<file path="src/rtl/seg7_scan_mux.sv">
`timescale 1ns / 1ps
// seg7_scan_mux: scan controller for a multiplexed common-anode 7-segment display.
// Holds a packed-BCD value and shows one digit per slot. New values are staged and
// copied into the displayed register only at frame boundaries, so a frame never tears.
// Each slot starts with a short all-off dead time so the anodes do not ghost.
module seg7_scan_mux #(
  parameter int unsigned NUM_DIGITS  = 8,
  parameter int unsigned REFRESH_DIV = 100000,
  parameter int unsigned BLANK_CYC   = 16,
  parameter int unsigned CNT_W       = 17
) (
  input  logic                      clk,
  input  logic                      rst,
  input  logic [4*NUM_DIGITS-1:0]   value,
  input  logic                      load,
  input  logic [NUM_DIGITS-1:0]     digit_en,
  input  logic                      lz_blank,
  output logic                      pending,
  output logic                      frame_tick,
  output logic [3:0]                bcd_out,
  output logic [NUM_DIGITS-1:0]     an
);

  localparam int unsigned IDX_W = (NUM_DIGITS > 1) ? $clog2(NUM_DIGITS) : 1;
  localparam int unsigned VAL_W = 4 * NUM_DIGITS;

  localparam logic [CNT_W-1:0] CNT_MAX   = CNT_W'(REFRESH_DIV - 1);
  localparam logic [CNT_W-1:0] CNT_BLANK = CNT_W'(BLANK_CYC);
  localparam logic [IDX_W-1:0] IDX_MAX   = IDX_W'(NUM_DIGITS - 1);

  // Scan position
  logic [CNT_W-1:0]      cnt_q, cnt_d;
  logic [IDX_W-1:0]      idx_q, idx_d;
  logic                  tick;
  logic                  boundary;

  // Value handshake
  logic [VAL_W-1:0]      staging_q, staging_d;
  logic [VAL_W-1:0]      shadow_q, shadow_d;
  logic                  pending_q, pending_d;
  logic                  frame_tick_q, frame_tick_d;

  // Digit selection and visibility
  logic [3:0]            nib;
  logic [NUM_DIGITS-1:0] upper_zero;
  logic                  leading_zero;
  logic                  visible;

  // Registered outputs
  logic [3:0]            bcd_q, bcd_d;
  logic [NUM_DIGITS-1:0] an_q, an_d;

  // Prescaler and digit index: one slot per REFRESH_DIV cycles, wrap after last digit.
  always_comb begin
    tick     = (cnt_q == CNT_MAX);
    boundary = tick && (idx_q == IDX_MAX);
    cnt_d    = cnt_q + CNT_W'(1);
    idx_d    = idx_q;
    if (tick) begin
      cnt_d = '0;
      idx_d = (idx_q == IDX_MAX) ? '0 : idx_q + IDX_W'(1);
    end
  end

  // Load handshake: stage on load, promote at the frame boundary. A load that lands
  // on the boundary itself bypasses staging so it is shown from the very next frame.
  always_comb begin
    staging_d    = staging_q;
    shadow_d     = shadow_q;
    pending_d    = pending_q;
    frame_tick_d = boundary;
    if (load) begin
      staging_d = value;
    end
    if (boundary) begin
      if (load) begin
        shadow_d = value;
      end else if (pending_q) begin
        shadow_d = staging_q;
      end
      pending_d = 1'b0;
    end else if (load) begin
      pending_d = 1'b1;
    end
  end

  // Leading-zero map: upper_zero[k] is set when digits k..top of the shown value are all 0.
  always_comb begin
    logic run;
    run        = 1'b1;
    upper_zero = '0;
    for (int k = NUM_DIGITS - 1; k >= 0; k--) begin
      run           = run && (shadow_q[4*k +: 4] == 4'h0);
      upper_zero[k] = run;
    end
  end

  // Visibility of the current digit: enabled, a decimal code, and not a suppressed zero.
  always_comb begin
    nib          = shadow_q[{idx_q, 2'b00} +: 4];
    leading_zero = lz_blank && (idx_q != '0) && upper_zero[idx_q];
    visible      = digit_en[idx_q] && (nib <= 4'd9) && !leading_zero;
  end

  // Output decode: nibble always follows the index; anode only after the dead time.
  always_comb begin
    bcd_d = nib;
    an_d  = '1;
    if ((cnt_q >= CNT_BLANK) && visible) begin
      an_d = ~(NUM_DIGITS'(1) << idx_q);
    end
  end

  // State and output registers, cleared immediately by the asynchronous reset.
  always_ff @(posedge clk or posedge rst) begin
    if (rst) begin
      cnt_q        <= '0;
      idx_q        <= '0;
      staging_q    <= '0;
      shadow_q     <= '0;
      pending_q    <= 1'b0;
      frame_tick_q <= 1'b0;
      bcd_q        <= 4'h0;
      an_q         <= '1;
    end else begin
      cnt_q        <= cnt_d;
      idx_q        <= idx_d;
      staging_q    <= staging_d;
      shadow_q     <= shadow_d;
      pending_q    <= pending_d;
      frame_tick_q <= frame_tick_d;
      bcd_q        <= bcd_d;
      an_q         <= an_d;
    end
  end

  assign pending    = pending_q;
  assign frame_tick = frame_tick_q;
  assign bcd_out    = bcd_q;
  assign an         = an_q;

endmodule

</file>
<file path="config.mk">
export PLATFORM = ihp-sg13g2
export DESIGN_NAME = seg7_scan_mux
export DESIGN_NICKNAME = d
export VERILOG_FILES = /design/src/rtl/seg7_scan_mux.sv
export SDC_FILE = /design/constraint.sdc
export NUM_CORES = 1
export LEC_CHECK = 0
export ABC_AREA = 1
export BUFFER_PORTS_ARGS = -buffer_cell sg13g2_buf_2
export CAP_MARGIN = 40
export CORE_MARGIN = 18
export CORE_UTILIZATION = 51
export DETAILED_ROUTE_END_ITERATION = 10
export HOLD_SLACK_MARGIN = 0.12
export PLACE_DENSITY_LB_ADDON = 0.08
export SYNTH_ARGS = -nofsm -noshare
export SYNTH_HDL_FRONTEND = slang
export SYNTH_SLANG_ARGS = --single-unit
</file>
<file path="constraint.sdc">
create_clock -name clk -period 2.35 [get_ports clk]
set_input_delay 0.47 -clock clk [delete_from_list [all_inputs] [get_ports clk]]
set_output_delay 0.47 -clock clk [all_outputs]
set_load 0.02 [all_outputs]
</file>
==> run_results.csv, run 1 <==
group,metric,value,unit
logic_synthesis,synthFlopType,"dfrbpq_1",
cells_and_area,num_antenna_cells,0,
global_routing,grt_pass1_wl,20000,um
logic_synthesis,synth_seq_cells,98,
power_and_ir_drop,p_leak,418,nW
sta,grt_setup_unrepaired,"false",
detailed_routing,dr.pass1.iters,4,
place,place_hpwl,10100,um
global_routing,overflow,0,
critical_path,critical_path_class,"register to register",
clocking,cts_made_buffers,17,
sta,setup_viol,0,
clocking,clk_latency,0.34,ns
sta,hold_viol_final,0,
job,drv_cap,0,
logic_synthesis,yosys.area.top_type,"dfrbpq_1",
critical_path,crit_arrival,2.01,ns
sta,slew_headroom,0.893,
global_routing,grt_max_degree,17,
detailed_routing,routed_wl,12800,um
clocking,cts_setup_buffers,0,
floorplan,dieHeight,158,um
detailed_routing,ant_nets,0,
sta,tns,0,ns
floorplan,die_width,158,um
critical_path,crit_path_end_kind,"register",
detailed_routing,wl_per_cell,25.9,um
sta,clock_skew,0.00825,ns
worst_hold_path,hold_path_class,"register to register",
logic_synthesis,yosysMostFrequentCell,"dfrbpq_1",
power_and_ir_drop,peakVddDrop,0.00528,V
detailed_routing,vias_per_cell,5.98,
place,place_area,0.00831,mm2
cells_and_area,final_cell_area,0.00878,mm2
clocking,clockBufferDepth,2,
cells_and_area,regArea,0.00480,mm2
clocking,cts_tree,"built",
outcome,outcome,"finished with violations",
clocking,clk_pin_slew,0.04,ns
sta,drv_slew,0,
cells_and_area,drive_above_1_share,0.170,
logic_synthesis,yosys-top-cells-count,"98 x dfrbpq_1, 53 x inv_1, 40 x mux2_1",
detailed_routing,drc_errors,0,
clocking,cts_max_level,4,
cells_and_area,multi_input_area,0.00243,mm2
logic_synthesis,netlist_instances,385,
sta,tightestPinTransition,0.269,ns
outcome,violations,"fanout limit",
cells_and_area,syn_to_final_growth,15.0,%
sta,fin_crit_sh,0.759,
global_routing,antenna_found_initial,0,
logic_synthesis,ys_seq_area_frac,0.629,
clocking,cts-resized-gates,0,
logic_synthesis,ys.warnings.count,1,
logic_synthesis,post-synth-top-area-fraction,0.629,
place,gp_congestion,0.479,
floorplan,dieArea,0.0251,mm2
floorplan,tap_cells,0,
sta,layout_min_cycle_time,1.78,ns
global_routing,gr-usage-all-layers,0.0714,
global_routing,grt_pass1_vias,3177,
floorplan,core,0.0147,mm2
floorplan,row_count,32,
logic_synthesis,syn_area_per_cell,19.8,um2
logic_synthesis,synth_area,0.00763,mm2
cells_and_area,fill_cells,787,
detailed_routing,drtIter0Drc,137,
logic_synthesis,yosysUniqueCellTypes,28,
critical_path,start_kind,"register",
power_and_ir_drop,power_density,375,mW/mm2
logic_synthesis,syn-num-nets,429,
sta,drv_fanout,1,
clocking,clkSinkCount,98,
cells_and_area,nets,526,
clocking,root_buffer,"buf_4",
critical_path,crit_required,2.57,ns
critical_path,cp_max_fo,8,
sta,fmaxAchievable,561,MHz
logic_synthesis,synth_area_leaders,"dfrbpq_1 63%, mux2_1 9.5%, inv_1 3.8%",
floorplan,start_util,0.518,
detailed_routing,num_vias,2956,
place,port_buffers,57,
floorplan,ios,58,
clocking,cts_hold_buf,0,
==> path summary, 6_finish.rpt <==
kind,startpoint,to,slack (ns),cells after the start
setup / recovery,cnt_q[0],shadow_q[26],0.57,8
max in group asynchronous,rst,an[4],1.29,5
hold reg to reg,cnt_q[1],cnt_q[1],0.28,1
min in group asynchronous,rst,shadow_q[14],0.39,2
setup reg to reg,cnt_q[0],shadow_q[26],0.57,8
hold / removal,cnt_q[1],cnt_q[1],0.28,1
==> per-layer routing <==
metal	wire length (um)	vias up	GRT usage
Metal3	6100	35	0.121
Metal4	137	2	0
Metal1	-	1585	-
Metal2	6570	1334	0.170
Metal5	2	-	0
==> final cells by class <==
class                           instances  area share
Clock buffer                           17      0.0446
Clock inverter                         14     0.00868
Inverter                               54      0.0339
Multi-Input combinational cell        219       0.277
Sequential cell                        98       0.547
Timing Repair Buffer                   92      0.0887
==> registers in the layout, indices dropped and copies added, names as in the netlist <==
| register | cells |
|---|---|
| bcd_out | 4 |
| pending | 1 |
| frame_tick | 1 |
| an | 8 |
| cnt_q | 17 |
| idx_q | 3 |
| staging_q | 32 |
| shadow_q | 32 |
==> power breakdown <==
part | total [mW] | switching, mW | internal, mW
Sequential | 2.24 | 0.00865 | 2.23
Clock | 0.943 | 0.412 | 0.532
Combinational | 0.112 | 0.0544 | 0.0572
Total | 3.29 | 0.475 | 2.82
==> cells in the final DEF (no fill, tap or decap), types with 3 or more instances in the layout <==
cell type | Yosys | final
a21oi_1 | 12 | 12
a221oi_1 | 3 | 3
a22oi_1 | 9 | 9
and3_1 | 4 | 4
buf_1 | 12 | 34
buf_2 | 2 | 57
buf_8 | 0 | 16
dfrbpq_1 | 98 | 98
inv_1 | 53 | 66
mux2_1 | 40 | 40
nand2_1 | 37 | 37
nand3_1 | 8 | 8
nand4_1 | 16 | 16
nor2_1 | 18 | 18
nor2b_1 | 4 | 4
nor3_1 | 7 | 7
nor3_2 | 3 | 3
nor4_1 | 6 | 6
o21ai_1 | 31 | 31
xnor2_1 | 9 | 9
==> through the flow <==
step | power (mW) | hold slack (ns) | setup WS [ns] | utilization | std cells
2_1_floorplan | 2.33 | 0.258 | 0.816 | - | 385
3_3_place_gp | 2.37 | 0.269 | 0.625 | 0.563 | 463
3_5_place_dp | 2.37 | 0.277 | 0.538 | 0.563 | 463
4_1_cts | 3.32 | 0.289 | 0.529 | 0.595 | 494
5_1_grt | 3.39 | 0.296 | 0.373 | 0.595 | 494
6_report | 3.29 | 0.281 | 0.567 | 0.595 | 494
==> cell families (layout without fill, tap and decap cells) <==
logic type                after synthesis  count (layout)  share of synthesized area
xor gates and xnor gates               11              11                     0.0209
DFF                                    98              98                      0.629
AOI/OAI and AO/OA                      55              55                     0.0696
and+or+nand+nor                       113             113                      0.133
muxes                                  40              40                     0.0951
buffers and inverters                  68             177                     0.0525
==> critical path, cell delays in order (launching register included) <==
cell and delay [ns]:
dfrbpq_1 0.21, nand2_2 0.08, nor3_2 0.23, nand3_1 0.27
nor2b_1 0.13, and2_1 0.22, buf_1 0.12, buf_1 0.19
mux2_1 0.21
Note: power is estimated with default switching activity, not from simulation.
==> run 2: changes to the inputs <==
--- a/config.mk
+++ b/config.mk
@@ -5,7 +5,7 @@
 export SDC_FILE = /design/constraint.sdc
 export NUM_CORES = 1
 export LEC_CHECK = 0
-export ABC_AREA = 1
+export ABC_AREA = 0
 export BUFFER_PORTS_ARGS = -buffer_cell sg13g2_buf_2
 export CAP_MARGIN = 40
 export CORE_MARGIN = 18
==> constraint.sdc (replaced) <==
create_clock -name clk -period 1.6 [get_ports clk]
set_input_delay 0.32 -clock clk [delete_from_list [all_inputs] [get_ports clk]]
set_output_delay 0.32 -clock clk [all_outputs]
set_load 0.02 [all_outputs]
==> run 2 against run 1 <==
Clock power grew 47%. Register-to-register slack lost 0.37 ns. Largest cell class unchanged. Final area grew 2.5%. Routed wire length shrank 5.5%. First-iteration DRC count shrank 1.5%. Fmax grew 27%. The run still ends with fanout limit unresolved.
==> run_results.csv, run 2 <==
group,metric,value,unit
critical_path,worstReg2RegStart,"idx_q[2]",
global_routing,grt_pass1_vias,3004,
power_and_ir_drop,power_density,549,mW/mm2
critical_path,crit_path_end_kind,"register",
critical_path,cp_max_fo,7,
logic_synthesis,yosys.area.top_type,"dfrbpq_1",
logic_synthesis,synth-simple-area-share,0.0967,
logic_synthesis,synth_area,0.00785,mm2
place,gp_congestion,0.500,
sta,drv_slew,0,
place,place_hpwl,9390,um
detailed_routing,wl_metal3,5470,um
detailed_routing,vias_per_cell,6.08,
job,drv_cap,0,
floorplan,start_util,0.526,
critical_path,critical_path_class,"register to register",
power_and_ir_drop,combPwrFrac,0.035,
floorplan,ios,58,
power_and_ir_drop,power_frac_seq,0.683,
place,dp_slack,0.189,ns
detailed_routing,wl_metal4,225,um
clocking,cts_max_level,4,
clocking,cts_tree,"built",
sta,tightestPinTransition,0.437,ns
place,port_buffers,57,
cells_and_area,fill_cells,745,
power_and_ir_drop,p_total,4.94,mW
outcome,outcome,"finished with violations",
place,placed_cells,411,
logic_synthesis,synthFlopType,"dfrbpq_1",
sta,clock_skew,0.0115,ns
logic_synthesis,synthMuxAreaShare,0.194,
clocking,clkSinkCount,98,
power_and_ir_drop,p_leak,424,nW
power_and_ir_drop,swShare,0.143,
clocking,clockBufferDepth,2,
cells_and_area,num_antenna_cells,0,
sta,setup_viol,0,
critical_path,crit_end,"an[7]",
detailed_routing,ant_nets,0,
sta,fin_crit_sh,0.879,
floorplan,dieArea,0.0256,mm2
critical_path,crit_required,1.82,ns
logic_synthesis,synth_comb_area_leader,"multiplexers",
cells_and_area,multi_input_area,0.00277,mm2
cells_and_area,nets,474,
floorplan,tap_cells,0,
critical_path,start_kind,"register",
clocking,cts_made_buffers,17,
sta,drv_fanout,1,
power_and_ir_drop,p_sw,0.707,mW
cells_and_area,largestRegisters,"shadow_q (32), staging_q (32), cnt_q (17)",
sta,fmaxAchievable,711,MHz
global_routing,grt_pass1_wl,19400,um
logic_synthesis,synth-xor-area-share,0.0333,
power_and_ir_drop,internal-power,4.23,mW
cells_and_area,fin_cells,442,
clocking,cts-resized-gates,0,
sta,layout_setup_ws,0.193,ns
global_routing,overflow,0,
global_routing,grt_max_degree,17,
logic_synthesis,ys_seq_area_frac,0.612,
detailed_routing,wl_metal2,6400,um
critical_path,crit_arrival,1.62,ns
clocking,clk_pin_slew,0.04,ns
logic_synthesis,yosys-top-cells-count,"98 x dfrbpq_1, 69 x mux2_1, 15 x nand2_1",
clocking,root_buffer,"buf_4",
critical_path,r2r_slack,0.19,ns
detailed_routing,wl_per_cell,27.4,um
cells_and_area,final_cell_mix,"98 x dfrbpq_1, 69 x mux2_1, 64 x buf_2, 36 x buf_1, 27 x inv_1",
clocking,cts_setup_buffers,0,
cells_and_area,final_common_cell,"dfrbpq_1",
detailed_routing,drc_errors,0,
logic_synthesis,ys.warnings.count,1,
critical_path,reg2reg_to,"an[7]",
sta,hold_viol_final,0,
cells_and_area,regArea,0.00480,mm2
logic_synthesis,synth_seq_cells,98,
floorplan,dieHeight,160,um
clocking,clk_latency,0.34,ns
detailed_routing,dr.pass1.iters,4,
floorplan,die_width,160,um
logic_synthesis,yosysMostFrequentCell,"dfrbpq_1",
critical_path,worstRegToRegCells,6,
critical_path,startpoint,"idx_q[2]",
sta,tns,0,ns
detailed_routing,drtIter0Drc,135,
outcome,violations,"fanout limit",
cells_and_area,drive_above_1_share,0.195,
logic_synthesis,synth_compound_area_frac,0.0296,
floorplan,core,0.0149,mm2
logic_synthesis,netlist_instances,327,
detailed_routing,num_vias,2687,
floorplan,row_count,32,
sta,slew_headroom,0.826,
detailed_routing,routed_wl,12100,um
logic_synthesis,synth_area_leaders,"dfrbpq_1 61%, mux2_1 16%, mux4_1 3.4%",
logic_synthesis,syn_area_per_cell,24.0,um2
global_routing,antenna_found_initial,0,
power_and_ir_drop,clkPwrFrac,0.282,
clocking,cts_hold_buf,0,
worst_hold_path,hold_path_class,"input port to register",
global_routing,gr-usage-all-layers,0.0667,
power_and_ir_drop,peakVddDrop,0.00584,V
cells_and_area,syn_to_final_growth,14.7,%
sta,layout_min_cycle_time,1.41,ns
logic_synthesis,syn-num-nets,371,
logic_synthesis,post-synth-top-area-fraction,0.612,
sta,grt_setup_unrepaired,"false",
logic_synthesis,yosysUniqueCellTypes,31,
[run 2: cell types whose count changed after synthesis, moves of 4 or more]
cell     before  now
a21oi_1      12    7
a22oi_1       9    2
buf_8         0    4
inv_1        53   14
mux2_1       40   69
mux4_1        0    7
nand2_1      37   15
nand4_1      16    7
nor2_1       18   11
o21ai_1      31    7
or2_1         1    5
xnor2_1       9   13
[run 2: metrics by stage]
step	util	area [um2]	hold WS, ns
after floorplan	-	7850	0.261
after global placement	0.572	8530	0.281
after detailed placement	0.572	8530	0.284
after CTS	0.603	9000	0.178
after global routing	0.603	9000	0.141
final	0.603	9000	0.191
[run 2: worst min-delay path by stage]
stage	start	to	slack (ns)	cells after the start
detailed placement	cnt_q[3]	cnt_q[3]	0.28	1
global placement	cnt_q[3]	cnt_q[3]	0.28	1
finish	value[25]	staging_q[25]	0.19	2
CTS	value[20]	staging_q[20]	0.18	2
floorplan	cnt_q[3]	cnt_q[3]	0.26	1
global route	value[2]	staging_q[2]	0.14	2
[run 2: cell families (layout without fill, tap and decap cells)]
family / Yosys count / after routing
flip-flops: 98 / 98
AO/OA/AOI/OAI: 22 / 22
buffers and inverters: 32 / 147
multiplexers: 76 / 76
AND/OR/NAND/NOR: 81 / 81
XOR/XNOR: 18 / 18
[run 2: area by class of cell]
type,instances,share of cell area
multi-input combinational,197,0.308
clock buffer,17,0.0436
clock inverter,14,0.00847
inverter,14,0.00867
sequential,98,0.534
timing repair buffer,102,0.0978
[run 2: power groups by stage]
stage          registers [mW]  logic, mW  clock network (mW)
2_1_floorplan            3.41     0.0982                   0
3_3_place_gp             3.41      0.172                   0
3_5_place_dp             3.41      0.173                   0
4_1_cts                  3.38      0.176                1.42
5_1_grt                  3.38      0.190                1.51
6_report                 3.38      0.171                1.39
[run 2: routing by layer]
layer	vias to the layer above	share of wire	track usage
Metal1	1459	-	-
Metal2	1190	0.53	0.163
Metal3	38	0.45	0.110
Metal4	0	0.019	0
Metal5	-	0	0
[run 2: critical path, stage by stage, from the launching register on]
cell and delay [ns]:
dfrbpq_1 0.25, buf_1 0.15, buf_1 0.15, nand2_1 0.10, a221oi_1 0.40, or3_1 0.19
a21oi_1 0.03
==> run 3: changes to the inputs <==
--- a/config.mk
+++ b/config.mk
@@ -9,7 +9,7 @@
 export BUFFER_PORTS_ARGS = -buffer_cell sg13g2_buf_2
 export CAP_MARGIN = 40
 export CORE_MARGIN = 18
-export CORE_UTILIZATION = 51
+export CORE_UTILIZATION = 55
 export DETAILED_ROUTE_END_ITERATION = 10
 export HOLD_SLACK_MARGIN = 0.12
 export PLACE_DENSITY_LB_ADDON = 0.08
==> constraint.sdc (replaced) <==
create_clock -name clk -period 1.35 [get_ports clk]
set_input_delay 0.27 -clock clk [delete_from_list [all_inputs] [get_ports clk]]
set_output_delay 0.27 -clock clk [all_outputs]
set_load 0.02 [all_outputs]
==> run 3 against run 2 <==
Hold slack worse by 0.042 ns. Power increased by 19%. Highest routed layer unchanged. Die area down 5.7%. The flow still finishes with violations (fanout limit). Largest power group unchanged. Global-route usage is 0.54 points higher.
==> run_results.csv, run 3 (synthesis gave the netlist of run 2 again) <==
group,metric,value,unit
outcome,outcome,"finished with violations",
outcome,violations,"fanout limit",
place,gp_congestion,0.473,
floorplan,core,0.0139,mm2
sta,drv_fanout,1,
critical_path,critPathTopFamily,"simple AND/OR/NAND/NOR gates",
critical_path,crit_path_end_kind,"register",
cells_and_area,syn_to_final_growth,20.6,%
cells_and_area,final_cell_area,0.00946,mm2
worst_hold_path,hold_path_class,"input port to register",
detailed_routing,wl_metal4,194,um
sta,slew_headroom,0.904,
clocking,clockBufferDepth,2,
clocking,clkSinkCount,98,
cells_and_area,drive_above_1_share,0.212,
job,drv_cap,0,
sta,layout_setup_ws,0.0677,ns
critical_path,crit_slowest_cell,"dfrbpq_2",
place,placed_cells,420,
cells_and_area,fin_cells,471,
cells_and_area,largestRegisters,"shadow_q (32), staging_q (32), cnt_q (17)",
floorplan,start_util,0.562,
clocking,clk_pin_slew,0.04,ns
detailed_routing,wl_per_cell,26.3,um
sta,setup_viol,0,
detailed_routing,routed_wl,12400,um
clocking,root_buffer,"buf_4",
global_routing,busiest_layer,"Metal2",
sta,clock_skew,0.00811,ns
floorplan,die_width,155,um
critical_path,crit_chain,"nand4_1 > nor2_2 > and4_1 > and4_1 > buf_8 > buf_8 > mux2_1",
cells_and_area,final_common_cell,"dfrbpq_1",
place,place_hpwl,9590,um
global_routing,overflow,0,
global_routing,gr-usage-all-layers,0.0722,
clocking,cts_tree,"built",
sta,fmaxAchievable,780,MHz
critical_path,crit_arrival,1.50,ns
place,port_buffers,57,
floorplan,ios,58,
global_routing,grt_util_metal2,0.182,
clocking,clk_latency,0.34,ns
detailed_routing,drtIter0Drc,130,
sta,drv_slew,0,
floorplan,row_count,31,
floorplan,tap_cells,0,
global_routing,antenna_found_initial,0,
critical_path,critical_path_class,"register to register",
floorplan,dieArea,0.0242,mm2
detailed_routing,wl_metal3,5390,um
sta,layout_min_cycle_time,1.28,ns
power_and_ir_drop,peakVddDrop,0.00710,V
critical_path,cp_max_fo,8,
global_routing,grtUsagemetal4,0,
power_and_ir_drop,power_density,622,mW/mm2
detailed_routing,num_vias,2814,
detailed_routing,vias_per_cell,5.97,
critical_path,start_kind,"register",
detailed_routing,ant_nets,0,
detailed_routing,dr.pass1.iters,4,
place,dp_slack,0.0212,ns
global_routing,grt_pass1_vias,2966,
critical_path,crit_required,1.57,ns
cells_and_area,nets,502,
critical_path,worst-path-buf-inv,2,
place,place_area,0.00869,mm2
detailed_routing,wl_metal2,6790,um
cells_and_area,num_antenna_cells,0,
global_routing,metal3_usage,0.114,
clocking,cts_max_level,4,
detailed_routing,drc_errors,0,
global_routing,grt_pass1_wl,19100,um
power_and_ir_drop,p_total,5.89,mW
critical_path,slowest_delay,0.19,ns
floorplan,dieHeight,155,um
power_and_ir_drop,p_leak,349,nW
sta,fin_crit_sh,0.950,
sta,tightestPinTransition,0.241,ns
clocking,cts_made_buffers,17,
sta,hold_viol_final,0,
cells_and_area,final_cell_mix,"94 x dfrbpq_1, 69 x mux2_1, 66 x buf_2, 43 x buf_1, 27 x inv_1",
global_routing,grt_max_degree,17,
[run 3: final cells by class]
| class | count | area [um2] |
|---|---|---|
| fillers | 627 | 4490 |
| multi-input cells | 197 | 2780 |
| repair buffers | 130 | 1320 |
| flip-flops and latches | 98 | 4810 |
| inverters | 14 | 78.0 |
| clock buffers | 18 | 399 |
| clock inverters | 14 | 76.2 |
[run 3: power breakdown]
part           switching (mW)  internal (mW)  total (mW)
Sequential             0.0144           3.99        4.00
Clock                   0.713          0.934        1.65
Combinational           0.105          0.130       0.235
[run 3: repair_timing]
| action | in CTS | in global routing |
|---|---|---|
| setup endpoints to repair | 0 | 30 |
| endpoints found under the hold margin | 0 | 13 |
| hold buffers | 0 | 13 |
| gates resized for setup | 0 | 6 |
| setup buffers | 0 | 6 |
[run 3: worst paths after layout]
kind | startpoint | to | slack, ns | cells after the start
setup / recovery | cnt_q[3] | shadow_q[10] | 0.07 | 7
hold / removal | value[7] | staging_q[7] | 0.15 | 2
setup reg to reg | cnt_q[3] | shadow_q[10] | 0.07 | 7
hold reg to reg | cnt_q[3] | cnt_q[3] | 0.29 | 1
max in group asynchronous | rst | shadow_q[12] | 0.76 | 4
min in group asynchronous | rst | bcd_out[3] | 0.24 | 2
[run 3: stage by stage]
step | hold slack (ns) | utilization | TNS [ns]
floorplan | 0.252 | - | 0
finish | 0.149 | 0.678 | 0
CTS | 0.124 | 0.657 | 0
global placement | 0.278 | 0.623 | 0
detailed placement | 0.279 | 0.623 | 0
global route | 0.122 | 0.678 | -0.000939
[run 3: metal layers]
metal	vias up	part of all wire
Metal4	0	0.016
Metal5	-	0
Metal3	35	0.44
Metal1	1521	-
Metal2	1258	0.55
